## src/rtl/bcd_pkg.sv

```systemverilog
// Shared constants and FSM encoding for the serial packed-BCD adder controller.
package bcd_pkg;
    localparam int         DIGIT_W  = 4;
    localparam logic [3:0] BCD_MAX  = 4'd9;
    localparam logic [3:0] BCD_CORR = 4'd6;

    typedef enum logic [1:0] {IDLE, ADD, DONE} state_t;
endpackage

```

## src/rtl/bcd_digit_add.sv

```systemverilog
// Combinational single-digit BCD adder; decimal correction is applied to any sum above 9,
// including sums formed from invalid (>9) digits.
module bcd_digit_add
    import bcd_pkg::*;
(
    input  logic [DIGIT_W-1:0] a,
    input  logic [DIGIT_W-1:0] b,
    input  logic               cin,
    output logic [DIGIT_W-1:0] s,
    output logic               cout
);
    logic [DIGIT_W:0] t;

    always_comb begin
        t    = {1'b0, a} + {1'b0, b} + {{DIGIT_W{1'b0}}, cin};
        s    = t[DIGIT_W-1:0];
        cout = 1'b0;
        if (t > {1'b0, BCD_MAX}) begin
            s    = t[DIGIT_W-1:0] + BCD_CORR;
            cout = 1'b1;
        end
    end
endmodule

```

## src/rtl/serial_bcd_add_ctrl.sv

```systemverilog
// Time-shares one bcd_digit_add across DIGITS packed-BCD digits, LSD first, one digit per clock.
// Handshake: Start is accepted only on an edge where Busy==0; Done pulses for one cycle with Sum valid.
module serial_bcd_add_ctrl
    import bcd_pkg::*;
#(
    parameter int DIGITS = 4
) (
    input  logic                        Clock,
    input  logic                        Reset_n,
    input  logic                        Start,
    input  logic [DIGIT_W*DIGITS-1:0]   A,
    input  logic [DIGIT_W*DIGITS-1:0]   B,
    input  logic                        Carry_in,
    output logic                        Busy,
    output logic                        Done,
    output logic [DIGIT_W*DIGITS-1:0]   Sum,
    output logic                        Carry_out,
    output logic                        Invalid,
    output state_t                      state_dbg
);
    localparam int W  = DIGIT_W * DIGITS;
    localparam int CW = (DIGITS > 1) ? $clog2(DIGITS) : 1;

    state_t               state, state_next;
    logic [W-1:0]         a_reg, b_reg, work, work_next;
    logic [CW-1:0]        cnt;
    logic                 carry, sticky;
    logic [DIGIT_W-1:0]   dig_a, dig_b, dig_s;
    logic                 dig_c, digit_bad, last;

    always_comb begin
        dig_a = '0;
        dig_b = '0;
        for (int i = 0; i < DIGITS; i++) begin
            if (cnt == CW'(i)) begin
                dig_a = a_reg[i*DIGIT_W +: DIGIT_W];
                dig_b = b_reg[i*DIGIT_W +: DIGIT_W];
            end
        end
    end

    bcd_digit_add u_digit (
        .a    (dig_a),
        .b    (dig_b),
        .cin  (carry),
        .s    (dig_s),
        .cout (dig_c)
    );

    always_comb begin
        work_next = work;
        for (int i = 0; i < DIGITS; i++) begin
            if (cnt == CW'(i)) work_next[i*DIGIT_W +: DIGIT_W] = dig_s;
        end
    end

    assign digit_bad = (dig_a > BCD_MAX) || (dig_b > BCD_MAX);
    assign last      = (cnt == CW'(DIGITS - 1));

    always_ff @(posedge Clock or negedge Reset_n) begin
        if (!Reset_n) state <= IDLE;
        else          state <= state_next;
    end

    always_comb begin
        state_next = state;
        Busy       = 1'b1;
        Done       = 1'b0;
        case (state)
            IDLE: begin
                Busy = 1'b0;
                if (Start) state_next = ADD;
            end
            ADD:  if (last) state_next = DONE;
            DONE: begin
                Done       = 1'b1;
                state_next = IDLE;
            end
            default: state_next = IDLE;
        endcase
    end

    assign state_dbg = state;

    // Result registers load on the edge that leaves ADD, so they change in the same cycle Done is high.
    always_ff @(posedge Clock or negedge Reset_n) begin
        if (!Reset_n) begin
            a_reg     <= '0;
            b_reg     <= '0;
            work      <= '0;
            cnt       <= '0;
            carry     <= 1'b0;
            sticky    <= 1'b0;
            Sum       <= '0;
            Carry_out <= 1'b0;
            Invalid   <= 1'b0;
        end else begin
            case (state)
                IDLE: if (Start) begin
                    a_reg  <= A;
                    b_reg  <= B;
                    carry  <= Carry_in;
                    cnt    <= '0;
                    work   <= '0;
                    sticky <= 1'b0;
                end
                ADD: begin
                    work   <= work_next;
                    carry  <= dig_c;
                    sticky <= sticky | digit_bad;
                    if (last) begin
                        Sum       <= work_next;
                        Carry_out <= dig_c;
                        Invalid   <= sticky | digit_bad;
                    end else begin
                        cnt <= cnt + 1'b1;
                    end
                end
                default: ;
            endcase
        end
    end
endmodule
```

## config.mk

```make
export PLATFORM = asap7
export DESIGN_NAME = serial_bcd_add_ctrl
export DESIGN_NICKNAME = d
export VERILOG_FILES = /design/src/rtl/bcd_pkg.sv /design/src/rtl/bcd_digit_add.sv /design/src/rtl/serial_bcd_add_ctrl.sv
export SDC_FILE = /design/constraint.sdc
export NUM_CORES = 1
export LEC_CHECK = 0
export ABC_AREA = 1
export ABC_CLOCK_PERIOD_IN_PS = 340
export BUFFER_PORTS_ARGS = -buffer_cell BUFx2_ASAP7_75t_R
export CAP_MARGIN = 20
export CORE_ASPECT_RATIO = 1.4
export CORE_UTILIZATION = 52
export CORNER = BC
export DETAILED_ROUTE_END_ITERATION = 10
export GPL_TIMING_DRIVEN = 1
export PLACE_DENSITY = 0.78
export SYNTH_ARGS = -nofsm -noshare
export SYNTH_HDL_FRONTEND = slang
export SYNTH_HIERARCHICAL = 1
export SYNTH_MINIMUM_KEEP_SIZE = 0
export SYNTH_SLANG_ARGS = --single-unit
```

## constraint.sdc

```tcl
# times in ps, capacitances in fF
create_clock -name Clock -period 340 [get_ports Clock]
set_input_delay 34 -clock Clock [delete_from_list [all_inputs] [get_ports Clock]]
set_output_delay 34 -clock Clock [all_outputs]
set_load 1 [all_outputs]
```

# Yosys cells after proc, flatten, opt, wreduce, memory -nomap -nowiden
# Cells that the tools add are included.
# word_totals
out_inout_bits	22
word_cells	63
register_bits	72
# classes
addsub	4
bitwise	1
muxes	28
magnitude_cmp	3
n_reduce_logical	9
eq_ne	8
# ops
op	count
$mux 4	13
$pmux 16 s2	1
$mux 16	1
$gt 4x4->1 const B	2
$mux 2	4
$pmux 2 s2	2
$reduce_and 2->1	4
$eq 2x2->1 const B	3
$ne 2x2->1 const B	3
$add 4x4->5	1
$add 5x1->5	1
$gt 5x4->1 const B	1
$mux 1	5
$add 4x3->4 const B	1
$eq 2x1->1 const B	2
$logic_not 2->1	2
$pmux 1 s2	2
$reduce_and 3->1	1
$add 2x1->2 const B	1
$reduce_bool 2->1	1
$logic_or 1x1->1	1
$or 1x1->1	1

# Longest topological paths before layout
# Gate-level depths: netlist of run 1.
# logic_depth
word_depth	11
ltp_mapped	17

# Cells and area by module
# The synthesis of run 1 kept the hierarchy.
# by_module_without_submodules
module	cells_each	area_per_inst_um2	instances	seq_area_each_um2
serial_bcd_add_ctrl	335	50.724	1	25.777
bcd_digit_add	30	3.295	1	0.000

# Worst setup path after synthesis of run 1
# No wires, ideal clock.
# synth_timing
path_type	register -> register
startpoint	register cnt[0]
endpoint	register work[6]
path_buffers	2
slack_ps	-54.0
t_required_ps	325.1
arrival_ps	379.1
path_stages_with_launch	18
path_cell_list	DFFASRHQNx1 BUFx6f BUFx12f NOR2x2 INVx1 OAI22x1 AO221x1 FAx1 INVx1 AO21x1 AO21x1 FAx1 INVx1 AOI211x1 AOI21x1 AND3x1 AO21x1 AO32x1
# synth_via
elab_chain_len	11
word_cells_on_any_way	19
classes_between	add/sub (3); order compare (1); eq/ne (3); mux (11); reduce/logical (1)
# synth_lines
element	line	source
from (decl)	serial_bcd_add_ctrl.sv:26	logic [CW-1:0] cnt;
from (signal assigned)	serial_bcd_add_ctrl.sv:116	cnt <= cnt + 1'b1;
$logic_not 2->1	serial_bcd_add_ctrl.sv:35	if (cnt == CW'(i)) begin
$mux 4 (3 in series)	serial_bcd_add_ctrl.sv:35	
$mux 4 *	serial_bcd_add_ctrl.sv:35	
via dig_b[0]	serial_bcd_add_ctrl.sv:28	logic [DIGIT_W-1:0] dig_a, dig_b, dig_s;
$add 4x4->5 *	bcd_digit_add.sv:15	t = {1'b0, a} + {1'b0, b} + {{DIGIT_W{1'b0}}, cin};
$add 5x1->5 *	bcd_digit_add.sv:15	
$add 4x3->4 / $gt 5x4->1 (equally long branches)	bcd_digit_add.sv:19, bcd_digit_add.sv:18	
$mux 4 *	bcd_digit_add.sv:18	if (t > {1'b0, BCD_MAX}) begin
via dig_s[2]	serial_bcd_add_ctrl.sv:28	
$mux 4 *	serial_bcd_add_ctrl.sv:53	if (cnt == CW'(i)) work_next[i*DIGIT_W +: DIGIT_W] = dig_s;
$pmux 16 s2 *	serial_bcd_add_ctrl.sv:98	case (state)
to (signal assigned)	serial_bcd_add_ctrl.sv:108	work <= work_next;
to (decl)	serial_bcd_add_ctrl.sv:25	logic [W-1:0] a_reg, b_reg, work, work_next;
# The timed path passes the listed nets; every way through them passes the cells marked *.
# A chain may end at the register's enable or synchronous reset.

# Worst setup path after layout of run 1
# layout_timing
startpoint	register cnt[1]
endpoint	register work[6]
# Same word-level chain as after synthesis.

==> impl_metrics.env, run 1 <==
export IMPL_status="complete, but fails checks"
export IMPL_violations="negative hold slack, negative setup slack"
export IMPL_finalCriticalPeriod_ps=359.4
export IMPL_cp_required_ps=372
export IMPL_clock_path_buffers=2
export IMPL_num_io_pins=58
export IMPL_r2r_start="cnt[1]"
export IMPL_cp_end_kind="flop"
export IMPL_grt_pass1_wl_um=1628
export IMPL_yosys_area_top_type="DFFASRHQNx1"
export IMPL_area_growth_pct=26.59
export IMPL_startpoint_type="flop"
export IMPL_path_clk_slew_ps=14
export IMPL_hold_ws_ps=-0.6559
export IMPL_crit_start="cnt[1]"
export IMPL_htreeDepth=3
export IMPL_reg2reg_depth=16
export IMPL_syn_area_um2=54.02
export IMPL_final_hold_violation_count=3
export IMPL_hold_path_class="in -> async"
export IMPL_wl_um=972
export IMPL_numCtsBuffers=9
export IMPL_dpl_cell_count=594
export IMPL_slew_headroom_pct=59.67
export IMPL_initial_core_util_pct=52.96
export IMPL_cts_tree="done"
export IMPL_viasPerCell=5.823
export IMPL_wl_m3_um=531
export IMPL_vias=3727
export IMPL_die_area_um2=149.2
export IMPL_place_hpwl_um=731.1
export IMPL_wirelength_m2_um=305
export IMPL_cap_violations=0
export IMPL_yosysTopAreaCellShare_pct=47.72
export IMPL_yosysWarnings=33
export IMPL_rows=44
export IMPL_drtAntennaViolNets=0
export IMPL_utilization_pct=67.04
export IMPL_finClkSkew_ps=2.341
export IMPL_max_freq_mhz=2782
export IMPL_n_antenna_cell=0
export IMPL_m4_length_um=93
export IMPL_fin_area_um2=68.38
export IMPL_grt_pass1_vias=3690
export IMPL_drt_iter0_markers=55
export IMPL_path_max_fanout=4
export IMPL_num_nets_final=589
export IMPL_wl_per_cell_um=1.519
export IMPL_synth_avg_cell_area_um2=0.1480
export IMPL_root_buffer="BUFx4"
export IMPL_dieWidth_um=10.61
export IMPL_setup_violations=21
export IMPL_fp_dieH_um=14.06
export IMPL_core_area_um2=102.0
export IMPL_dr_pass1_iters=4
export IMPL_grt_max_degree=68
export IMPL_syn_inst=365
export IMPL_drc=0
export IMPL_gp_congestion=0.5609
export IMPL_rsz0062_at_grt="true"
export IMPL_synthFlopType="DFFASRHQNx1"
export IMPL_r2r_end="work[6]"
export IMPL_fin_cells=640
export IMPL_worstPathArrival_ps=391
export IMPL_grt_total_usage_pct=8.526
export IMPL_reg2reg_slack_ps=-19
export IMPL_fin_ws_ps=-19.44
export IMPL_tightest_slew_ps=129.1
export IMPL_dp_slack_ps=-13.20
export IMPL_yosysSeqAreaShare_pct=47.72
export IMPL_fillCellCount=536
export IMPL_ys_seq_elements=68
export IMPL_cts_sinks=68
export IMPL_crit_type="reg -> reg"
export IMPL_port_buffers=57
export IMPL_synth_area_leaders="DFFASRHQNx1, AO21x1, NOR2x1"
export IMPL_place_area_um2=64.63
export IMPL_finalCritPeriodShare_pct=105.7
export IMPL_drive_gt1_share_pct=30.98
export IMPL_ys_types=34
export IMPL_async_reset_ff_share_pct=100.0
export IMPL_gr_total_overflow=0
export IMPL_clock_latency_ps=46
export IMPL_slew_viol_final=0
[how the worst max path moves through the flow]
stage          endpoint  depth (start not counted)
6_report        work[6]                         16
2_1_floorplan   work[6]                         17
5_1_grt         work[2]                         16
4_1_cts         work[2]                         16
3_3_place_gp   work[11]                         17
3_5_place_dp    work[2]                         16
[per-stage QoR]
step           hold slack [ps]  TNS [ps]
6_report               -0.6559    -291.4
5_1_grt                 0.1910    -561.3
4_1_cts                0.05700    -192.7
3_5_place_dp             46.07    -169.8
3_3_place_gp             45.63    -47.73
2_1_floorplan            17.10    -688.4
[placed cells by master (no fill, tap or decap)]
cell,n
AOI21x1,7
NOR2x2,3
XOR2x1,2
OA21x2,3
AOI211x1,2
DFFASRHQNx1,68
BUFx3,34
AND3x2,1
BUFx4,9
AO21x2,1
FAx1,3
AO221x1,2
AND3x1,18
AND2x2,2
XOR2x2,1
OAI22x1,4
BUFx2,93
AO32x1,13
AND2x4,1
OA22x2,1
NOR2x1,59
INVx2,2
TIEHIx1,68
INVx6,1
AO21x1,65
NOR3x2,1
NAND2x1,3
NOR3x1,6
OAI21x1,10
AOI22x1,1
NAND2x2,11
INVx8,1
BUFx6f,6
INVx1,50
[cells by family after synthesis]
| kind of cell | count (synthesis) | synth area share, % |
|---|---|---|
| flops | 68 | 47.72 |
| buf+inv | 76 | 9.744 |
| fa+ha+maj | 3 | 1.134 |
| compound gates | 109 | 20.57 |
| other cells | 1 | 0.08097 |
| xor+xnor | 3 | 0.9447 |
| simple gates | 105 | 19.81 |
[critical path, stage by stage, from the launching register on]
cell         delay [ps]
DFFASRHQNx1          52
BUFx3                19
NOR2x2                9
INVx2                 8
OAI22x1               9
AO221x1              27
FAx1                 21
INVx1                12
AO21x1               16
AO21x1               19
FAx1                 39
INVx1                22
AOI211x1             19
AOI21x1              21
AND3x1               20
AO21x1               13
AO32x1               18
[layout make-up]
cell class,count,area [µm²],share of cell area [%]
clock buffer,13,1.210,1.770
inverter,54,2.566,3.753
multi-input combinational,220,22.95,33.56
sequential,68,25.78,37.70
tap,88,2.566,3.753
tie,68,2.974,4.350
timing repair buffer,129,10.34,15.12
[cell usage after synthesis, drive strengths merged (3+ instances only)]
cell type,number
NOR3,7
AND2,3
INV,54
OAI22,4
AND3,19
AO32,13
BUF,22
DFFASRHQN,68
XOR2,3
NOR2,62
OAI21,10
FA,3
AOI21,7
AO21,66
NAND2,14
OA21,3
[per-layer routing]
layer	global-route usage [%]	share of wire [%]
M2	16.52	31
M7	0	0
M5	3.968	4.3
M3	18.35	55
M6	0	0
M4	2.764	9.6
[what timing repair did]
item,in CTS,in global routing
resized for setup,0,2
endpoints found under the hold margin,25,7
setup buffers,1,3
hold buffers,25,7
setup endpoints to repair,19,23
Power of run 1 is left out: the tool's default activity adds up to more than one toggle a clock period on the data nets, which glitch-free logic cannot reach.
==> run 2: changes to the inputs <==
--- a/config.mk
+++ b/config.mk
@@ -6,15 +6,15 @@
 export NUM_CORES = 1
 export LEC_CHECK = 0
 export ABC_AREA = 1
-export ABC_CLOCK_PERIOD_IN_PS = 340
+export ABC_CLOCK_PERIOD_IN_PS = 400
 export BUFFER_PORTS_ARGS = -buffer_cell BUFx2_ASAP7_75t_R
 export CAP_MARGIN = 20
 export CORE_ASPECT_RATIO = 1.4
-export CORE_UTILIZATION = 52
+export CORE_UTILIZATION = 58
 export CORNER = BC
 export DETAILED_ROUTE_END_ITERATION = 10
 export GPL_TIMING_DRIVEN = 1
-export PLACE_DENSITY = 0.78
+export PLACE_DENSITY = 0.82
 export SYNTH_ARGS = -nofsm -noshare
 export SYNTH_HDL_FRONTEND = slang
 export SYNTH_HIERARCHICAL = 1
==> constraint.sdc (replaced) <==
# times in ps, capacitances in fF
create_clock -name Clock -period 400 [get_ports Clock]
set_input_delay 40 -clock Clock [delete_from_list [all_inputs] [get_ports Clock]]
set_output_delay 40 -clock Clock [all_outputs]
set_load 1 [all_outputs]
==> run 2 against run 1 <==
Against the previous run: the flow now finishes without violations; critical path type unchanged; die area decreased by 8.7%; first-iteration DRC count rose by 69%; non-clock buffer count down 54; largest cell class unchanged; clock-buffer cell count is 2 higher; routed wire length shrank 3.6%.
==> impl_metrics.env, run 2 (synthesis gave the netlist of run 1 again) <==
export IMPL_fp_dieH_um=13.42
export IMPL_initial_core_util_pct=60.24
export IMPL_multi_input_area_um2=22.95
export IMPL_mostFrequentLayoutCells="DFFASRHQNx1, TIEHIx1, AO21x1"
export IMPL_wl_um=937
export IMPL_worst_path_max_delay_cell="DFFASRHQNx1"
export IMPL_cts_tree="done"
export IMPL_drtAntennaViolNets=0
export IMPL_viasPerCell=6.117
export IMPL_drc=0
export IMPL_place_area_um2=61.85
export IMPL_vias=3560
export IMPL_slew_headroom_pct=32.32
export IMPL_setup_violations=0
export IMPL_cts_sinks=68
export IMPL_numCtsBuffers=9
export IMPL_gp_congestion=0.5491
export IMPL_grt_total_usage_pct=9.046
export IMPL_htreeDepth=3
export IMPL_tightest_slew_ps=216.6
export IMPL_cts_hold_buffers=0
export IMPL_utilization_pct=72.03
export IMPL_critPathMostFrequentCell="AO21x1"
export IMPL_startpoint_type="flop"
export IMPL_num_io_pins=58
export IMPL_n_antenna_cell=0
export IMPL_place_hpwl_um=704.3
export IMPL_wl_per_cell_um=1.610
export IMPL_grt_pass1_vias=3461
export IMPL_slowest_delay_ps=46
export IMPL_cap_violations=0
export IMPL_die_area_um2=136.3
export IMPL_crit_family="compound AO/OA/AOI/OAI gates"
export IMPL_gr_total_overflow=0
export IMPL_drt_iter0_markers=93
export IMPL_drive_gt1_share_pct=23.80
export IMPL_regArea_um2=25.78
export IMPL_rows=41
export IMPL_rsz0062_at_grt="false"
export IMPL_finalCriticalPeriod_ps=387.1
export IMPL_port_buffers=57
export IMPL_crit_type="reg -> reg"
export IMPL_grt_pass1_wl_um=1563
export IMPL_fin_area_um2=64.59
export IMPL_dr_pass1_iters=4
export IMPL_cp_end_kind="flop"
export IMPL_num_nets_final=535
export IMPL_finClkSkew_ps=2.545
export IMPL_clock_path_buffers=2
export IMPL_status="finished clean"
export IMPL_clock_latency_ps=46
export IMPL_finalCritPeriodShare_pct=96.78
export IMPL_area_growth_pct=19.57
export IMPL_dieWidth_um=10.16
export IMPL_root_buffer="BUFx4"
export IMPL_hold_path_class="in -> reg"
export IMPL_grt_max_degree=69
export IMPL_max_freq_mhz=2583
export IMPL_worstPathCellList="BUFx3, BUFx6f, INVx8, NAND2x2, OAI22x1, AO221x1, FAx1, INVx1, AO21x1, AO21x1, FAx1, BUFx3, INVx2, AOI211x1, AOI21x1, AND3x1, AO21x1, AO32x1"
export IMPL_core_area_um2=89.67
export IMPL_path_clk_slew_ps=15
export IMPL_fillCellCount=481
export IMPL_crit_cells=18
export IMPL_cp_required_ps=432
export IMPL_path_max_fanout=8
export IMPL_final_hold_violation_count=0
export IMPL_crit_buf_inv=6
export IMPL_hold_depth=2
export IMPL_worstPathArrival_ps=419
export IMPL_slew_viol_final=0
export IMPL_reg2reg_depth=18
run 2: changes by cell type in the layout (fill, tap and decap cells not counted), sizes merged:
cell | before | now
BUF | 142 | 90
run 2: per-layer routing:
metal | global-route usage, % | wire length (µm)
M2 | 17.83 | 295
M3 | 18.63 | 495
M4 | 3.965 | 96
M5 | 4.246 | 49
M6 | 0 | 0
M7 | 0 | 0
run 2: timing repair:
| action | 4_1_cts | 5_1_grt |
|---|---|---|
| setup endpoints to repair | 12 | 18 |
| gates cloned | 0 | 0 |
| gates resized for setup | 1 | 2 |
| pin swaps | 1 | 2 |
| setup buffers | 5 | 3 |
run 2: cell type report:
type,instances,share of cell area (%)
Timing Repair Buffer,75,9.233
Tap cell,82,3.702
Inverter,54,3.973
Tie cell,68,4.605
Sequential cell,68,39.91
Multi-Input combinational cell,220,35.53
Clock buffer,15,3.047
run 2: per-stage QoR:
stage / std cells / hold WS, ps / setup TNS (ps) / setup WS, ps
2_1_floorplan: 432 / 23.10 / 0 / 5.959
3_3_place_gp: 559 / 45.47 / 0 / 1.884
3_5_place_dp: 559 / 46.13 / -70.38 / -11.40
4_1_cts: 579 / 4.080 / 0 / 3.136
5_1_grt: 582 / 2.130 / 0 / 2.069
6_report: 582 / 5.299 / 0 / 12.89
run 2: final timing paths:
| kind | from | endpoint | slack (ps) |
|---|---|---|---|
| worst max-delay path | cnt[1] | work[10] | 13 |
| worst min-delay path | B[11] | b_reg[11] | 5 |
| worst max register to register | cnt[1] | work[10] | 13 |
| worst min register to register | work[11] | work[11] | 47 |
| max in group asynchronous | Reset_n | a_reg[5] | 321 |
| min in group asynchronous | Reset_n | Sum[15] | 39 |
Power of run 2 is left out for the same reason.
==> run 3: changes to the inputs <==
--- a/config.mk
+++ b/config.mk
@@ -15,6 +15,7 @@
 export DETAILED_ROUTE_END_ITERATION = 10
 export GPL_TIMING_DRIVEN = 1
 export PLACE_DENSITY = 0.82
+export SETUP_SLACK_MARGIN = 40.0
 export SYNTH_ARGS = -nofsm -noshare
 export SYNTH_HDL_FRONTEND = slang
 export SYNTH_HIERARCHICAL = 1
==> run 3 against run 2 <==
Against the previous run: cell area fell by 0.18%; clock skew rose by 0.20 ps; via count fell by 0.20%; sequential share of layout area rose by 0.072 points; hold slack got worse by 0.17 ps; clock-buffer cell count did not move; die area did not move; first-iteration DRC count fell by 6.5%; maximum frequency rose by 2.2%; critical path depth fell by 1; sequential cell count did not move; critical endpoint is now work[3]; largest cell class unchanged.
==> impl_metrics.env, run 3 (synthesis gave the netlist of run 1 again) <==
export IMPL_max_freq_mhz=2640
export IMPL_rsz0062_at_grt="true"
export IMPL_rows=41
export IMPL_gp_congestion=0.5412
export IMPL_drc=0
export IMPL_utilization_pct=71.90
export IMPL_slew_viol_final=0
export IMPL_num_nets_final=535
export IMPL_worstPathCellList="BUFx10, NOR2x2, INVx2, OAI22x1, AO221x1, FAx1, INVx1, AO21x1, AO21x1, FAx1, INVx1, BUFx3, OAI21x1, OA21x2, AND3x1, AO21x1, AO32x1"
export IMPL_cts_tree="done"
export IMPL_wirelength_m2_um=291
export IMPL_gr_total_overflow=0
export IMPL_hold_path_class="in -> reg"
export IMPL_grt_pass1_vias=3564
export IMPL_dp_slack_ps=-2.416
export IMPL_viasPerCell=6.105
export IMPL_area_growth_pct=19.35
export IMPL_status="finished clean"
export IMPL_grt_max_degree=69
export IMPL_dr_pass1_iters=4
export IMPL_grt_total_usage_pct=9.214
export IMPL_fin_cells=582
export IMPL_cts_sinks=68
export IMPL_grt_pass1_wl_um=1596
export IMPL_port_buffers=57
export IMPL_drtAntennaViolNets=0
export IMPL_drive_gt1_share_pct=23.80
export IMPL_m4_length_um=93
export IMPL_clock_path_buffers=2
export IMPL_slew_headroom_pct=30.48
export IMPL_fp_dieH_um=13.42
export IMPL_mostFrequentLayoutCells="DFFASRHQNx1, TIEHIx1, AO21x1"
export IMPL_worst_path_max_delay_cell="DFFASRHQNx1"
export IMPL_crit_type="reg -> reg"
export IMPL_setup_violations=0
export IMPL_cts_hold_buffers=0
export IMPL_die_area_um2=136.3
export IMPL_wl_um=942
export IMPL_slowest_delay_ps=47
export IMPL_startpoint_type="flop"
export IMPL_worstPathArrival_ps=410
export IMPL_wl_per_cell_um=1.619
export IMPL_numCtsBuffers=9
export IMPL_crit_family="compound AO/OA/AOI/OAI gates"
export IMPL_finClkSkew_ps=2.740
export IMPL_cp_end_kind="flop"
export IMPL_wl_m3_um=508
export IMPL_critPathMostFrequentCell="AO21x1"
export IMPL_num_io_pins=58
export IMPL_tns_ps=0
export IMPL_path_max_fanout=7
export IMPL_cp_required_ps=432
export IMPL_core_area_um2=89.67
export IMPL_routed_top_layer="M5"
export IMPL_clock_latency_ps=46
export IMPL_dieWidth_um=10.16
export IMPL_fin_ws_ps=21.24
export IMPL_dpl_cell_count=558
export IMPL_place_hpwl_um=700.2
export IMPL_finalCriticalPeriod_ps=378.8
export IMPL_crit_buf_inv=5
export IMPL_initial_core_util_pct=60.24
export IMPL_final_hold_violation_count=0
export IMPL_n_antenna_cell=0
export IMPL_htreeDepth=3
export IMPL_drt_iter0_markers=87
export IMPL_cap_violations=0
export IMPL_root_buffer="BUFx4"
export IMPL_tightest_slew_ps=222.5
export IMPL_finalCritPeriodShare_pct=94.69
export IMPL_path_clk_slew_ps=16
export IMPL_vias=3553
run 3: routing by layer:
layer,global-route usage (%),vias up
M7,0,-
M6,0,0
M5,4.704,0
M4,3.111,43
M3,19.19,215
M2,18.41,1917
M1,-,1378
run 3: area by class of cell:
class	instances	area [µm²]
fill	506	25.19
sequential	68	25.78
timing repair buffer	75	5.934
inverter	54	2.566
multi-input combinational	220	22.95
clock buffer	15	1.881
tie	68	2.974
tap	82	2.391
run 3: path summary, 6_finish.rpt:
kind | end | depth (start not counted) | slack (ps) | start
setup / recovery | work[3] | 17 | 21 | cnt[1]
hold / removal | a_reg[3] | 2 | 5 | A[3]
setup reg to reg | work[3] | 17 | 21 | cnt[1]
hold reg to reg | work[6] | 2 | 46 | work[6]
max in group asynchronous | a_reg[4] | 1 | 320 | Reset_n
min in group asynchronous | Sum[14] | 1 | 37 | Reset_n
run 3: what timing repair did:
| item | in CTS | in global routing |
|---|---|---|
| gates resized for setup | 2 | 0 |
| endpoints found under the setup margin | 21 | 20 |
| pin swaps | 3 | 6 |
| setup buffers | 7 | 2 |
| hold endpoints to repair | 0 | 0 |
run 3: metrics by stage:
stage               cell area (µm²)  hold slack, ps
finish                        64.47           5.128
global route                  64.47           1.756
CTS                           64.30           4.267
detailed placement            61.72           46.05
global placement              61.72           45.55
floorplan                     56.96           23.10
Power of run 3 is left out for the same reason.
